**src/rtl/legv8_pkg.sv**
```systemverilog
// Shared LEGv8 core definitions: ALU opcodes, NZCV flag positions and
// default datapath widths used by the execute-stage blocks.
package legv8_pkg;

    localparam int DATA_W_DEF = 32;
    localparam int OP_W_DEF   = 4;
    localparam int TAG_W_DEF  = 6;
    localparam int CNT_W_DEF  = 16;

    typedef enum logic [3:0] {
        ALU_ADD = 4'h0,
        ALU_SUB = 4'h1,
        ALU_AND = 4'h2,
        ALU_ORR = 4'h3,
        ALU_EOR = 4'h4,
        ALU_LSL = 4'h5,
        ALU_LSR = 4'h6,
        ALU_ASR = 4'h7
    } alu_op_e;

    // Bit positions inside the packed {n,z,c,v} flag nibble.
    localparam int NZCV_N = 3;
    localparam int NZCV_Z = 2;
    localparam int NZCV_C = 1;
    localparam int NZCV_V = 0;

endpackage

```
**src/rtl/rr_arb2.sv**
```systemverilog
// Two-way round-robin arbiter; the pointer names the lane that wins the next
// tie and flips to the other lane after every grant.
module rr_arb2 (
    input  logic       clk,
    input  logic       reset,
    input  logic [1:0] req,
    input  logic       accept,
    output logic [1:0] gnt,
    output logic       rr_ptr
);

    always_comb begin
        gnt = 2'b00;
        if (accept) begin
            unique case (req)
                2'b01:   gnt = 2'b01;
                2'b10:   gnt = 2'b10;
                2'b11:   gnt = rr_ptr ? 2'b10 : 2'b01;
                default: gnt = 2'b00;
            endcase
        end
    end

    always_ff @(posedge clk) begin
        if (reset) begin
            rr_ptr <= 1'b0;
        end else if (|gnt) begin
            rr_ptr <= ~gnt[1];
        end
    end

endmodule

```
**src/rtl/alu_issue_arbiter.sv**
```systemverilog
// Shares one integer ALU between two issue lanes: round-robin grant, operand
// steering, a one-entry result register toward writeback and a conflict counter.
module alu_issue_arbiter
    import legv8_pkg::*;
#(
    parameter int DATA_W = DATA_W_DEF,
    parameter int OP_W   = OP_W_DEF,
    parameter int TAG_W  = TAG_W_DEF,
    parameter int CNT_W  = CNT_W_DEF
) (
    input  logic                  clk,
    input  logic                  reset,
    input  logic                  enable,
    input  logic [1:0]            req_valid,
    output logic [1:0]            req_ready,
    input  logic [2*OP_W-1:0]     req_op,
    input  logic [2*DATA_W-1:0]   req_a,
    input  logic [2*DATA_W-1:0]   req_b,
    input  logic [1:0]            req_cin,
    input  logic [2*TAG_W-1:0]    req_tag,
    output logic [OP_W-1:0]       alu_opcode,
    output logic [DATA_W-1:0]     alu_a,
    output logic [DATA_W-1:0]     alu_b,
    output logic                  alu_cin,
    input  logic [DATA_W-1:0]     alu_result,
    input  logic [3:0]            alu_nzcv,
    output logic                  out_valid,
    input  logic                  out_ready,
    output logic [DATA_W-1:0]     out_result,
    output logic [3:0]            out_nzcv,
    output logic [TAG_W-1:0]      out_tag,
    output logic                  out_lane,
    output logic [CNT_W-1:0]      conflict_cnt
);

    localparam logic [CNT_W-1:0] CNT_ONE = 1;

    function automatic logic [CNT_W-1:0] sat_inc(input logic [CNT_W-1:0] v);
        return (&v) ? v : v + CNT_ONE;
    endfunction

    logic              accept;
    logic [1:0]        gnt;
    logic              grant;
    logic              rr_ptr;
    logic              sel;
    logic [TAG_W-1:0]  sel_tag;
    logic              vld_p1;
    logic [DATA_W-1:0] result_p1;
    logic [3:0]        nzcv_p1;
    logic [TAG_W-1:0]  tag_p1;
    logic              lane_p1;
    logic [CNT_W-1:0]  cnt_p1;

    // Gating with reset keeps the grant quiet in the reset cycle even when the
    // result register is being drained.
    assign accept = enable & ~reset & (~vld_p1 | out_ready);

    rr_arb2 u_rr_arb2 (
        .clk    (clk),
        .reset  (reset),
        .req    (req_valid),
        .accept (accept),
        .gnt    (gnt),
        .rr_ptr (rr_ptr)
    );

    assign grant     = |gnt;
    assign sel       = grant ? gnt[1] : rr_ptr;
    assign req_ready = gnt;

    always_comb begin
        alu_opcode = sel ? req_op[2*OP_W-1:OP_W]     : req_op[OP_W-1:0];
        alu_a      = sel ? req_a[2*DATA_W-1:DATA_W]  : req_a[DATA_W-1:0];
        alu_b      = sel ? req_b[2*DATA_W-1:DATA_W]  : req_b[DATA_W-1:0];
        alu_cin    = sel ? req_cin[1]                : req_cin[0];
        sel_tag    = sel ? req_tag[2*TAG_W-1:TAG_W]  : req_tag[TAG_W-1:0];
    end

    // ---- stage p1: result register toward writeback ----
    always_ff @(posedge clk) begin
        if (reset) begin
            vld_p1    <= 1'b0;
            result_p1 <= '0;
            nzcv_p1   <= '0;
            tag_p1    <= '0;
            lane_p1   <= 1'b0;
            cnt_p1    <= '0;
        end else begin
            if (grant) begin
                vld_p1    <= 1'b1;
                result_p1 <= alu_result;
                nzcv_p1   <= alu_nzcv;
                tag_p1    <= sel_tag;
                lane_p1   <= gnt[1];
            end else if (out_ready) begin
                vld_p1    <= 1'b0;
            end
            if (grant && (req_valid == 2'b11)) begin
                cnt_p1 <= sat_inc(cnt_p1);
            end
        end
    end

    assign out_valid    = vld_p1;
    assign out_result   = result_p1;
    assign out_nzcv     = nzcv_p1;
    assign out_tag      = tag_p1;
    assign out_lane     = lane_p1;
    assign conflict_cnt = cnt_p1;

endmodule

```
**config.mk**
```make
export PLATFORM = ihp-sg13g2
export DESIGN_NAME = alu_issue_arbiter
export DESIGN_NICKNAME = d
export VERILOG_FILES = /design/src/rtl/legv8_pkg.sv /design/src/rtl/rr_arb2.sv /design/src/rtl/alu_issue_arbiter.sv
export SDC_FILE = /design/constraint.sdc
export NUM_CORES = 1
export LEC_CHECK = 0
export ABC_AREA = 0
export BUFFER_PORTS_ARGS = -buffer_cell sg13g2_buf_2
export CAP_MARGIN = 20
export CORE_MARGIN = 35
export CORE_UTILIZATION = 30
export CTS_CLUSTER_DIAMETER = 60
export DETAILED_ROUTE_END_ITERATION = 8
export GPL_TIMING_DRIVEN = 0
export PLACE_DENSITY = 0.7
export SLEW_MARGIN = 20
export SYNTH_ARGS = -nofsm -noshare
export SYNTH_HDL_FRONTEND = slang
export SYNTH_SLANG_ARGS = --single-unit
```
**constraint.sdc**
```tcl
create_clock -name clk -period 2.96 [get_ports clk]
set_clock_uncertainty 0.1 [all_clocks]
set_input_delay 0.444 -clock clk [delete_from_list [all_inputs] [get_ports clk]]
set_output_delay 0.444 -clock clk [all_outputs]
set_load 0.1 [all_outputs]
```
Yosys cells after proc, flatten, opt, wreduce, memory -nomap -nowiden
Index checks and enable logic that the tools add are counted.
{ "totals": {"register_bits": 61, "input_bits": 192, "out_inout_bits": 131, "wordCells": 34} }
{ "op_classes": {"addsub": 1, "eq_ne": 3, "muxes": 11, "bitwise": 7, "n_reduce_logical": 5} }
{ "op_table": {"columns": ["operator", "n"], "rows": [
  ["$mux W32", 2],
  ["$add A16 B1 Y16 const B", 1],
  ["$reduce_and A16 Y1", 1],
  ["$mux W6", 1],
  ["$pmux W2 S3", 1],
  ["$eq A2 B2 Y1 const B", 2],
  ["$mux W1", 4],
  ["$mux W2", 2],
  ["$mux W4", 1],
  ["$not A1 Y1", 4],
  ["$and A1 B1 Y1", 2],
  ["$eq A2 B1 Y1 const B", 1],
  ["$reduce_and A2 Y1", 1],
  ["$reduce_bool A2 Y1", 1],
  ["$reduce_or A2 Y1", 1],
  ["$logic_and A1 B1 Y1", 1],
  ["$or A1 B1 Y1", 1]
]} }

Logic depth before layout (Yosys ltp)
Gate-level depths: netlist of the first run.
{ "depth": {"depth_word": 7, "depth_mapped": 10, "depth_no_buf": 6} }

Modules after synthesis
From an unflattened synthesis of the first run, not the netlist that was laid out.
{ "hier_totals": {"cells_unflattened": 395, "hier_area_um2": 6600.8} }
{ "modules_own_cells": {"columns": ["module", "n_inst", "cells_each", "area_each_um2"], "rows": [
  ["alu_issue_arbiter", 1, 385, 6462.9],
  ["rr_arb2", 1, 10, 137.9]
]} }

Worst setup path after synthesis of the first run
OpenSTA, ideal clock, no wires.
{ "synth_timing": {"kind": "register to output", "from": "register vld_p1 (netlist: out_valid)", "to": "output port alu_b[21]", "t_arrival_ps": 1650, "t_required_ps": 2416, "setup_slack_ps": 766, "stages_incl_launch_ff": 10, "path_buffers": 4, "cell_sequence": "dfrbpq_1 nand2b_2 and2_1 buf_8 a21o_1 a22oi_1 buf_8 buf_16 buf_16 mux2_1"} }
{ "synth_between": {"elab_chain_cells": 7} }
{ "synth_lines": {"columns": ["element", "line_no", "rtl"], "rows": [
  ["from (decl)", "alu_issue_arbiter.sv:48", "logic vld_p1;"],
  ["from (signal assigned)", "alu_issue_arbiter.sv:83", "vld_p1 <= 1'b0;"],
  ["from (signal assigned)", "alu_issue_arbiter.sv:91", "vld_p1 <= 1'b1;"],
  ["from (signal assigned)", "alu_issue_arbiter.sv:97", "vld_p1 <= 1'b0;"],
  ["$not A1 Y1 *", "alu_issue_arbiter.sv:57", "assign accept = enable & ~reset & (~vld_p1 | out_ready);"],
  ["$or A1 B1 Y1 *", "alu_issue_arbiter.sv:57", null],
  ["$and A1 B1 Y1 *", "alu_issue_arbiter.sv:57", null],
  ["$mux W2 *", "rr_arb2.sv:14", "if (accept) begin"],
  ["$reduce_or A2 Y1", "alu_issue_arbiter.sv:68", "assign grant = |gnt;"],
  ["$mux W1 *", "alu_issue_arbiter.sv:69", "assign sel = grant ? gnt[1] : rr_ptr;"],
  ["$mux W32 *", "alu_issue_arbiter.sv:75", "alu_b = sel ? req_b[2*DATA_W-1:DATA_W] : req_b[DATA_W-1:0];"],
  ["to (decl)", "alu_issue_arbiter.sv:23", "output logic [DATA_W-1:0] alu_b,"]
]} }
Mark *: on every way between the ends. The rest lies on a longest branch, timed or not.

Worst setup path in the final report of the first run
{ "layout_timing": {"from": "input port out_ready", "to": "output port alu_b[25]"} }
{ "layout_between": {"elab_chain_cells": 6} }
{ "layout_lines": {"columns": ["element", "line_no", "rtl"], "rows": [
  ["from (decl)", "alu_issue_arbiter.sv:28", "input logic out_ready,"],
  ["$or A1 B1 Y1 *", "alu_issue_arbiter.sv:57", null],
  ["$and A1 B1 Y1 *", "alu_issue_arbiter.sv:57", null],
  ["$mux W2 *", "rr_arb2.sv:14", null],
  ["$reduce_or A2 Y1", "alu_issue_arbiter.sv:68", null],
  ["$mux W1 *", "alu_issue_arbiter.sv:69", null],
  ["$mux W32 *", "alu_issue_arbiter.sv:75", null]
]} }
Marks and branches as above.

==> results of run 1 <==
logic make-up after synthesis:
kind of cell / share of synthesized area, %
mux: 20.1
other cells: 0.107
compound gates: 7.08
xor+xnor: 1.72
flops: 44.2
simple gates: 19.3
buf+inv: 7.54
layer usage:
layer / vias up / routed length, um / GRT usage, %
Metal5: - / 0 / 0
Metal1: 2167 / - / -
Metal4: 0 / 297 / 0
Metal2: 1879 / 15000 / 18.0
Metal3: 42 / 13300 / 12.5
where the power goes:
group	switching (mW)	total, mW	internal [mW]
sequential	0.00925	1.16	1.15
clock	0.310	1.12	0.809
combinational	0.549	0.784	0.236
total	0.868	3.06	2.20
layout make-up:
class,instances,area share (%)
repair buffers,344,27.9
clock buffers,17,6.78
tie cells,61,4.01
plain buffers,32,4.32
flip-flops and latches,61,27.1
multi-input cells,287,29.5
inverters,6,0.296
clock inverters,3,0.148
sequential cells by signal, summed over array words and instances, names as in the netlist:
register,count
out_nzcv,4
out_valid,1
out_tag,6
out_result,32
conflict_cnt,16
out_lane,1
u_rr_arb2.rr_ptr,1
worst max-delay path: cells and delay by family:
kind | cells | cell delay, ns
simple gates | 2 | 0.24
compound gates | 2 | 0.24
buf+inv | 8 | 1.11
mux | 1 | 0.21
cell usage after synthesis:
library cell / n
nand3b_1: 3
o21ai_1: 3
dfrbpq_1: 61
nand4_1: 6
nand2b_1: 3
a21o_2: 1
nor3_2: 2
nor2b_2: 1
nor4_1: 7
buf_16: 2
and3_1: 2
nor2b_1: 3
a21oi_1: 44
nand2_1: 77
a22oi_1: 1
mux2_1: 75
and4_1: 6
nand3_1: 6
nand2b_2: 1
a21o_1: 1
inv_1: 6
tiehi: 1
a221oi_1: 1
buf_2: 8
nor3_1: 11
and2_1: 2
nor2_1: 23
xnor2_1: 8
buf_4: 1
buf_8: 9
buf_1: 12
final timing paths:
| kind | endpoint | startpoint | cells past startpoint |
|---|---|---|---|
| min reg2reg | out_result[4]$_SDFFE_PP0P_ | out_result[4]$_SDFFE_PP0P_ | 2 |
| max reg2reg | out_result[30]$_SDFFE_PP0P_ | out_valid$_SDFFE_PP0P_ | 10 |
| min | out_result[4]$_SDFFE_PP0P_ | out_result[4]$_SDFFE_PP0P_ | 2 |
| max | alu_b[25] | out_ready | 13 |
==> summary by stage, run 1 <==
STA
Setup repair after global routing left no endpoint under its margin. For the final routed database, the setup TNS stands at 0 ns. The fmax is 357 MHz. In the finished design, the share of the clock period the worst path needs comes to 94.7%. The number of failing hold endpoints at the final stage is 0.

The final-report max-slew violation count is 0. The setup slack of the critical path after layout is 0.157 ns. The worst-case headroom to the max-slew limit is 88.7%. At the pin with the least slew margin, the transition time is 0.284 ns. The minimum clock period after layout is 2.80 ns. The max-fanout violation count was 1. Hold is met by 0.195 ns.

The final setup violation count is 0.

Detailed routing
The initial detailed-routing violation count is 212. The wire length reported by the detailed router is 28700 um. Before antenna repair, the detailed router went through 4 iterations. The detail route stage leaves a number of antenna-violating nets equal to 0.

The average wire length per cell after detail routing is 35.4 um. The DRC violation count after routing is 0. The via total after detailed routing is 4088. The post-detailed-route via-to-cell ratio is 5.04.

Synth
Of all cell types, the one taking the most synthesized area is dfrbpq_1. The number of warning messages in the yosys log is 1. Yosys attributes the largest share of cell area to dfrbpq_1 44%, mux2_1 20%, nand2_1 8.3%. The sequential element share of the synthesized area is 44.2%. The post-synthesis area per instance is 17.5 sq um. The number of distinct library cell variants in the gate-level netlist after synthesis is 31. In this run the biggest area consumer among cell types represents 44.2% of the synthesized area. Summing every instance area after synthesis gives 6770 sq um. The synthesized flop and latch total is 61. The count of mapped cells out of synthesis is 387.

Finish
The area occupied by registers is 2990 sq um. The repair_antennas step left the layout with diodes totalling 0. Counting the fill cells in the layout gives 1261.

The finished cells cover 11000 sq um. After the last flow step, the layout net total stands at 1002. The library cell used most frequently in the layout, excluding fill and tap cells, is buf_2. The area of combinational cells with multiple inputs is 3260 sq um. The area growth from synthesis to layout is 63.2%.

The ratio of cells with drive above 1 in the final layout is 44.6%. For this run, the number of standard cells in the final layout without fillers is 811. The utilization after layout is 51.3%.

The top cell types in the final layout, fill and taps aside, are 328 x buf_2, 77 x nand2_1, 75 x mux2_1.

Setup path
The largest individual stage delay along the critical path comes from the cell buf_1. The worst setup path is captured at a primary output. The setup check on the worst reg-to-reg path leaves a slack of 1.42 ns. The startpoint kind of the worst setup timing path is an input port. The critical path goes through buf_2 > nand2b_2 > and2_1 > buf_8 > a21o_1 > a22oi_1 > buf_8 > buf_16 > buf_1 > buf_16 > buf_1 > mux2_1 > buf_2. The setup path with the least slack is of type in2out. Data on the critical path is required at its endpoint by 2.42 ns. For this run, the slowest stage of the critical path takes 0.23 ns. At the worst endpoint, the arrival time is 2.26 ns.

The top fanout value on the critical path is 8.

Placement
The total instance count after detailed placement is 791. Prior to clock tree synthesis, the placed netlist has a worst setup slack of 0.135 ns. The number of buffers added on ports is 320. The congestion estimate from routability-driven global placement came to 0.635. Once placement finished, the instance area stood at 10300 sq um. Detailed placement ended at an HPWL of 25700 um.

Floorplanning
From bottom edge to top edge, the die measures 220 um. Row generation in the floorplan step produced 38 rows. The placeable core region is 21500 sq um. The die covers 48500 sq um.

The flow inserted 0 tap cells. The die width is 220 um. Once the floorplan was initialized, standard cells occupied 31.5% of the core.

During I/O placement, the number of pins put on the boundary was 323.

Clock tree
The CTS root buffer is buf_8. Post-CTS timing repair inserted 0 buffers for setup. The number of gates given a new drive strength after cts is 0. The clock drives 61 sinks. Buffers inserted during clock tree synthesis total 17.

After clock tree synthesis, the clock-pin slew on the worst setup and hold paths is 0.03 ns. The quantity of hold-fixing buffers added after cts is 0. The clock insertion delay at the later pin of the skew report is 0.29 ns. In this run the deepest clock path goes through 2 buffers. The number of H-tree levels is 4. TritonCTS built the clock tree.

GRT
The number of antenna violations at the first check in global routing is 0. The first global-routing pass estimated 38000 um of wire. The number of global-route vias before repair is 4209. Summed over all layers, the global routing overflow is 0. The global-route total usage across every layer is 7.51%. Entering global routing, the biggest net connects 17 pins.

Run status
The run finished, with violations left. The checks that failed: fanout limit.

Power
The total leakage power is 736 nW. The total power draw is 3.06 mW. The areal power density over the cells is 278 nW/um^2. Across the VDD grid, the largest voltage drop is 4.34 mV.

Min path
The worst hold path class is reg2reg.

Job
Max-cap violations in this run came to 0.
Note: power is estimated with default switching activity, not from simulation.
==> inputs of run 2 (changes only) <==
--- a/config.mk
+++ b/config.mk
@@ -13,7 +13,7 @@
 export CTS_CLUSTER_DIAMETER = 60
 export DETAILED_ROUTE_END_ITERATION = 8
 export GPL_TIMING_DRIVEN = 0
-export PLACE_DENSITY = 0.7
+export PLACE_DENSITY_LB_ADDON = 0.08
 export SLEW_MARGIN = 20
 export SYNTH_ARGS = -nofsm -noshare
 export SYNTH_HDL_FRONTEND = slang
==> run 2 against run 1 <==
Against the previous run: largest cell class unchanged; sequential power about the same; flip-flop and latch count unchanged; clock power about the same; the flow still finishes with violations (fanout limit); first-iteration DRC count is 7.5% lower; highest routed layer unchanged; worst setup slack better by 0.33 ns; hold slack hardly changed; total power shrank 0.25%; utilization did not move.
==> summary by stage, run 2 (same netlist as run 1, synthesis figures left out) <==
Setup path
The required time at the endpoint of the critical path is 2.42 ns (about the same). The register-to-register setup slack is 1.47 ns (+0.05 ns). The startpoint kind of the worst setup timing path is an input port. The worst reg-to-reg path cell count was 10 (unchanged). The highest-delay cell along the critical path is mux2_1. The top fanout value on the critical path is 8 (unchanged). The setup path with the least slack is of type in2out. The end of the worst register-to-register path is out_nzcv[3]$_SDFFE_PP0P_. Traced cell by cell, the critical path runs through buf_2 > nand2b_2 > and2_1 > buf_8 > a21o_1 > a22oi_1 > buf_8 > buf_16 > buf_16 > buf_1 > mux2_1 > buf_2. STA classifies the critical path endpoint as a primary output. The number of buffers and inverters on the critical path is 7 (-1). The worst path arrival time is 1.93 ns (-0.33 ns). The family of cells with the greatest summed delay on the critical path is buffers and inverters.

The highest cell delay on the worst timing path is 0.21 ns (-0.02 ns). The worst register-to-register path begins at out_valid$_SDFFE_PP0P_.

Detailed routing
The via total after detailed routing is 4001 (-2.1%). The post-detailed-route via-to-cell ratio is 4.93 (-2.1%). The routed length on Metal2 is 14500 um (-3.8%). The wire length reported by the detailed router is 28600 um (-0.32%). The average wire length per cell after detail routing was 35.3 um (-0.32%).

The total iterations of the first detailed-routing run is 4 (unchanged). Signal routing reaches up to Metal4. The post-detailed-route count of antenna-violating nets is 0 (unchanged). The initial detailed-routing violation count is 196 (-7.5%). The amount of wire on Metal3 after detailed routing is 13800 um (+3.2%). The Metal4 wire length is 343 um (+15%). The DRC violation count after routing is 0 (unchanged).

STA
The setup slack of the critical path after layout is 0.487 ns (+0.330 ns). The number of failing hold endpoints at the final stage is 0 (unchanged). Setup repair after global routing left no endpoint under its margin. The minimum clock period after layout is 2.47 ns (-0.330 ns). The max-fanout violation count is 1 (unchanged). The post-route clock period utilization is 83.6% (-11 points). The final setup violation count is 0 (unchanged). The worst-case headroom to the max-slew limit is 89.3% (+0.66 points). The final-report max-slew violation count came to 0 (unchanged).

The setup TNS is 0 ns (unchanged). The fmax came to 404 MHz (+13%). The actual slew at the worst max-slew pin came to 0.268 ns (-0.0166 ns).

The final hold slack came to 0.194 ns (-0.000465 ns).

Floorplanning
The tapcell count is 0 (unchanged). The number of placement rows was 38 (unchanged). The number of ports placed on the die boundary was 323 (unchanged). The starting density of the core is 31.5% (unchanged). The height of the chip was 220 um (unchanged).

The die width is 220 um (unchanged). The placeable core region came to 21500 sq um (unchanged). The die outline area came to 48500 sq um (unchanged).

GRT
The global-route total usage across every layer came to 7.40% (-0.10 points). The first-pass GRT wire length is 37700 um (-0.78%). The number of antenna violations at the first check in global routing is 0 (unchanged). The pin count of the biggest net entering global routing is 17 (unchanged). The number of global-route vias before repair is 4224 (+0.36%). The global-route congestion overflow total came to 0 (unchanged).

Clock tree
The post-CTS setup repair buffer count is 0 (unchanged). The CTS root buffer is buf_8. The total CTS buffers is 17 (unchanged). The number of sinks driven by the clock tree was 61 (unchanged). The buffer depth of the longest clock path is 2 (unchanged).

The clock insertion delay at the later pin of the skew report is 0.29 ns (about the same). The quantity of hold-fixing buffers added after cts came to 0 (unchanged). The clock-pin slew on the worst setup and hold paths was 0.03 ns (about the same).

The number of H-tree levels came to 4 (unchanged). The number of gates given a new drive strength after cts is 0 (unchanged). The TritonCTS clock tree is done.

Finish
The synthesis-to-finish area growth is 63.2% (unchanged). The ratio of cells with drive above 1 in the final layout is 44.6% (unchanged). The non-filler instance count after layout is 811 (unchanged). The net count of the finished layout is 1002 (unchanged). In the layout the commonest cells are 328 x buf_2, 77 x nand2_1, 75 x mux2_1. The total of fill cells in the finished design was 1278 (+1.3%). The total inserted antenna cells is 0 (unchanged). The most frequent standard cell in the layout excluding fill and tap cells is buf_2.

The flip-flop count of the largest register, all copies and words added is 32 (unchanged).

Power
The total leakage power is 731 nW (-0.70%). The total power draw came to 3.06 mW (-0.25%). The areal power density over the cells was 277 nW/um^2 (-0.25%). The worst-case vdd ir drop is 2.88 mV (-34%).

Min path
The worst hold path class is reg2reg. The worst hold path depth is 2 (unchanged). The worst hold path startpoint is out_result[14]$_SDFFE_PP0P_.

The worst hold path terminates at out_result[14]$_SDFFE_PP0P_.

Run status
The checks that failed: fanout limit. The flow ran to the end, but the final reports show violations.

Placement
The global placement routability congestion is 0.676 (+6.5%). The final HPWL from detailed placement is 25700 um (+0.24%). The total instance count after detailed placement is 791 (unchanged). The number of buffers added on ports is 320 (unchanged).

The post-place setup slack is 0.474 ns (+0.340 ns).

Job
The number of maximum-capacitance violations is 0 (unchanged).
run 2: cell counts in the layout (fill, tap and decap cells not counted):
Identical to the previous run, type by type.
run 2: power breakdown:
group	switching (mW)	internal (mW)
Combinational	0.546	0.235
Sequential	0.00859	1.15
Clock	0.305	0.810
Total	0.860	2.20
run 2: layout make-up:
| type | instances | area (sq um) | share of cell area, % |
|---|---|---|---|
| inverter | 6 | 32.7 | 0.296 |
| tie | 61 | 443 | 4.01 |
| multi-input combinational | 287 | 3260 | 29.5 |
| timing repair buffer | 344 | 3080 | 27.9 |
| buffer | 32 | 477 | 4.32 |
| sequential | 61 | 2990 | 27.1 |
| clock inverter | 3 | 16.3 | 0.148 |
| clock buffer | 17 | 749 | 6.78 |
run 2: how the worst max path moves through the flow:
stage                           start         to  slack [ns]  depth (start not counted)
2_1_floorplan  out_valid$_SDFFE_PP0P_  alu_b[21]        0.77                          9
3_3_place_gp                out_ready  alu_b[21]        0.71                         11
3_5_place_dp                out_ready  alu_b[29]        0.47                         12
4_1_cts                     out_ready  alu_b[23]        0.47                         12
5_1_grt                     out_ready  alu_b[29]        0.40                         12
6_report                    out_ready  alu_b[27]        0.49                         12
run 2: tightest hold or removal path: cells and delay by family, from the launching register on:
kind               cells  cell delay, ns
DFF                    1            0.17
AOI/OAI and AO/OA      1            0.05
and+or+nand+nor        1            0.04
run 2: layer usage:
metal | up-vias | GRT usage, %
Metal5 | - | 0
Metal1 | 2173 | -
Metal4 | 0 | 0
Metal3 | 45 | 12.7
Metal2 | 1783 | 17.4
run 2: through the flow:
stage | utilization [%] | cell area (sq um)
finish | 51.3 | 11000
global placement | 47.0 | 10100
detailed placement | 47.8 | 10300
floorplan | - | 7200
global route | 51.3 | 11000
CTS | 51.3 | 11000
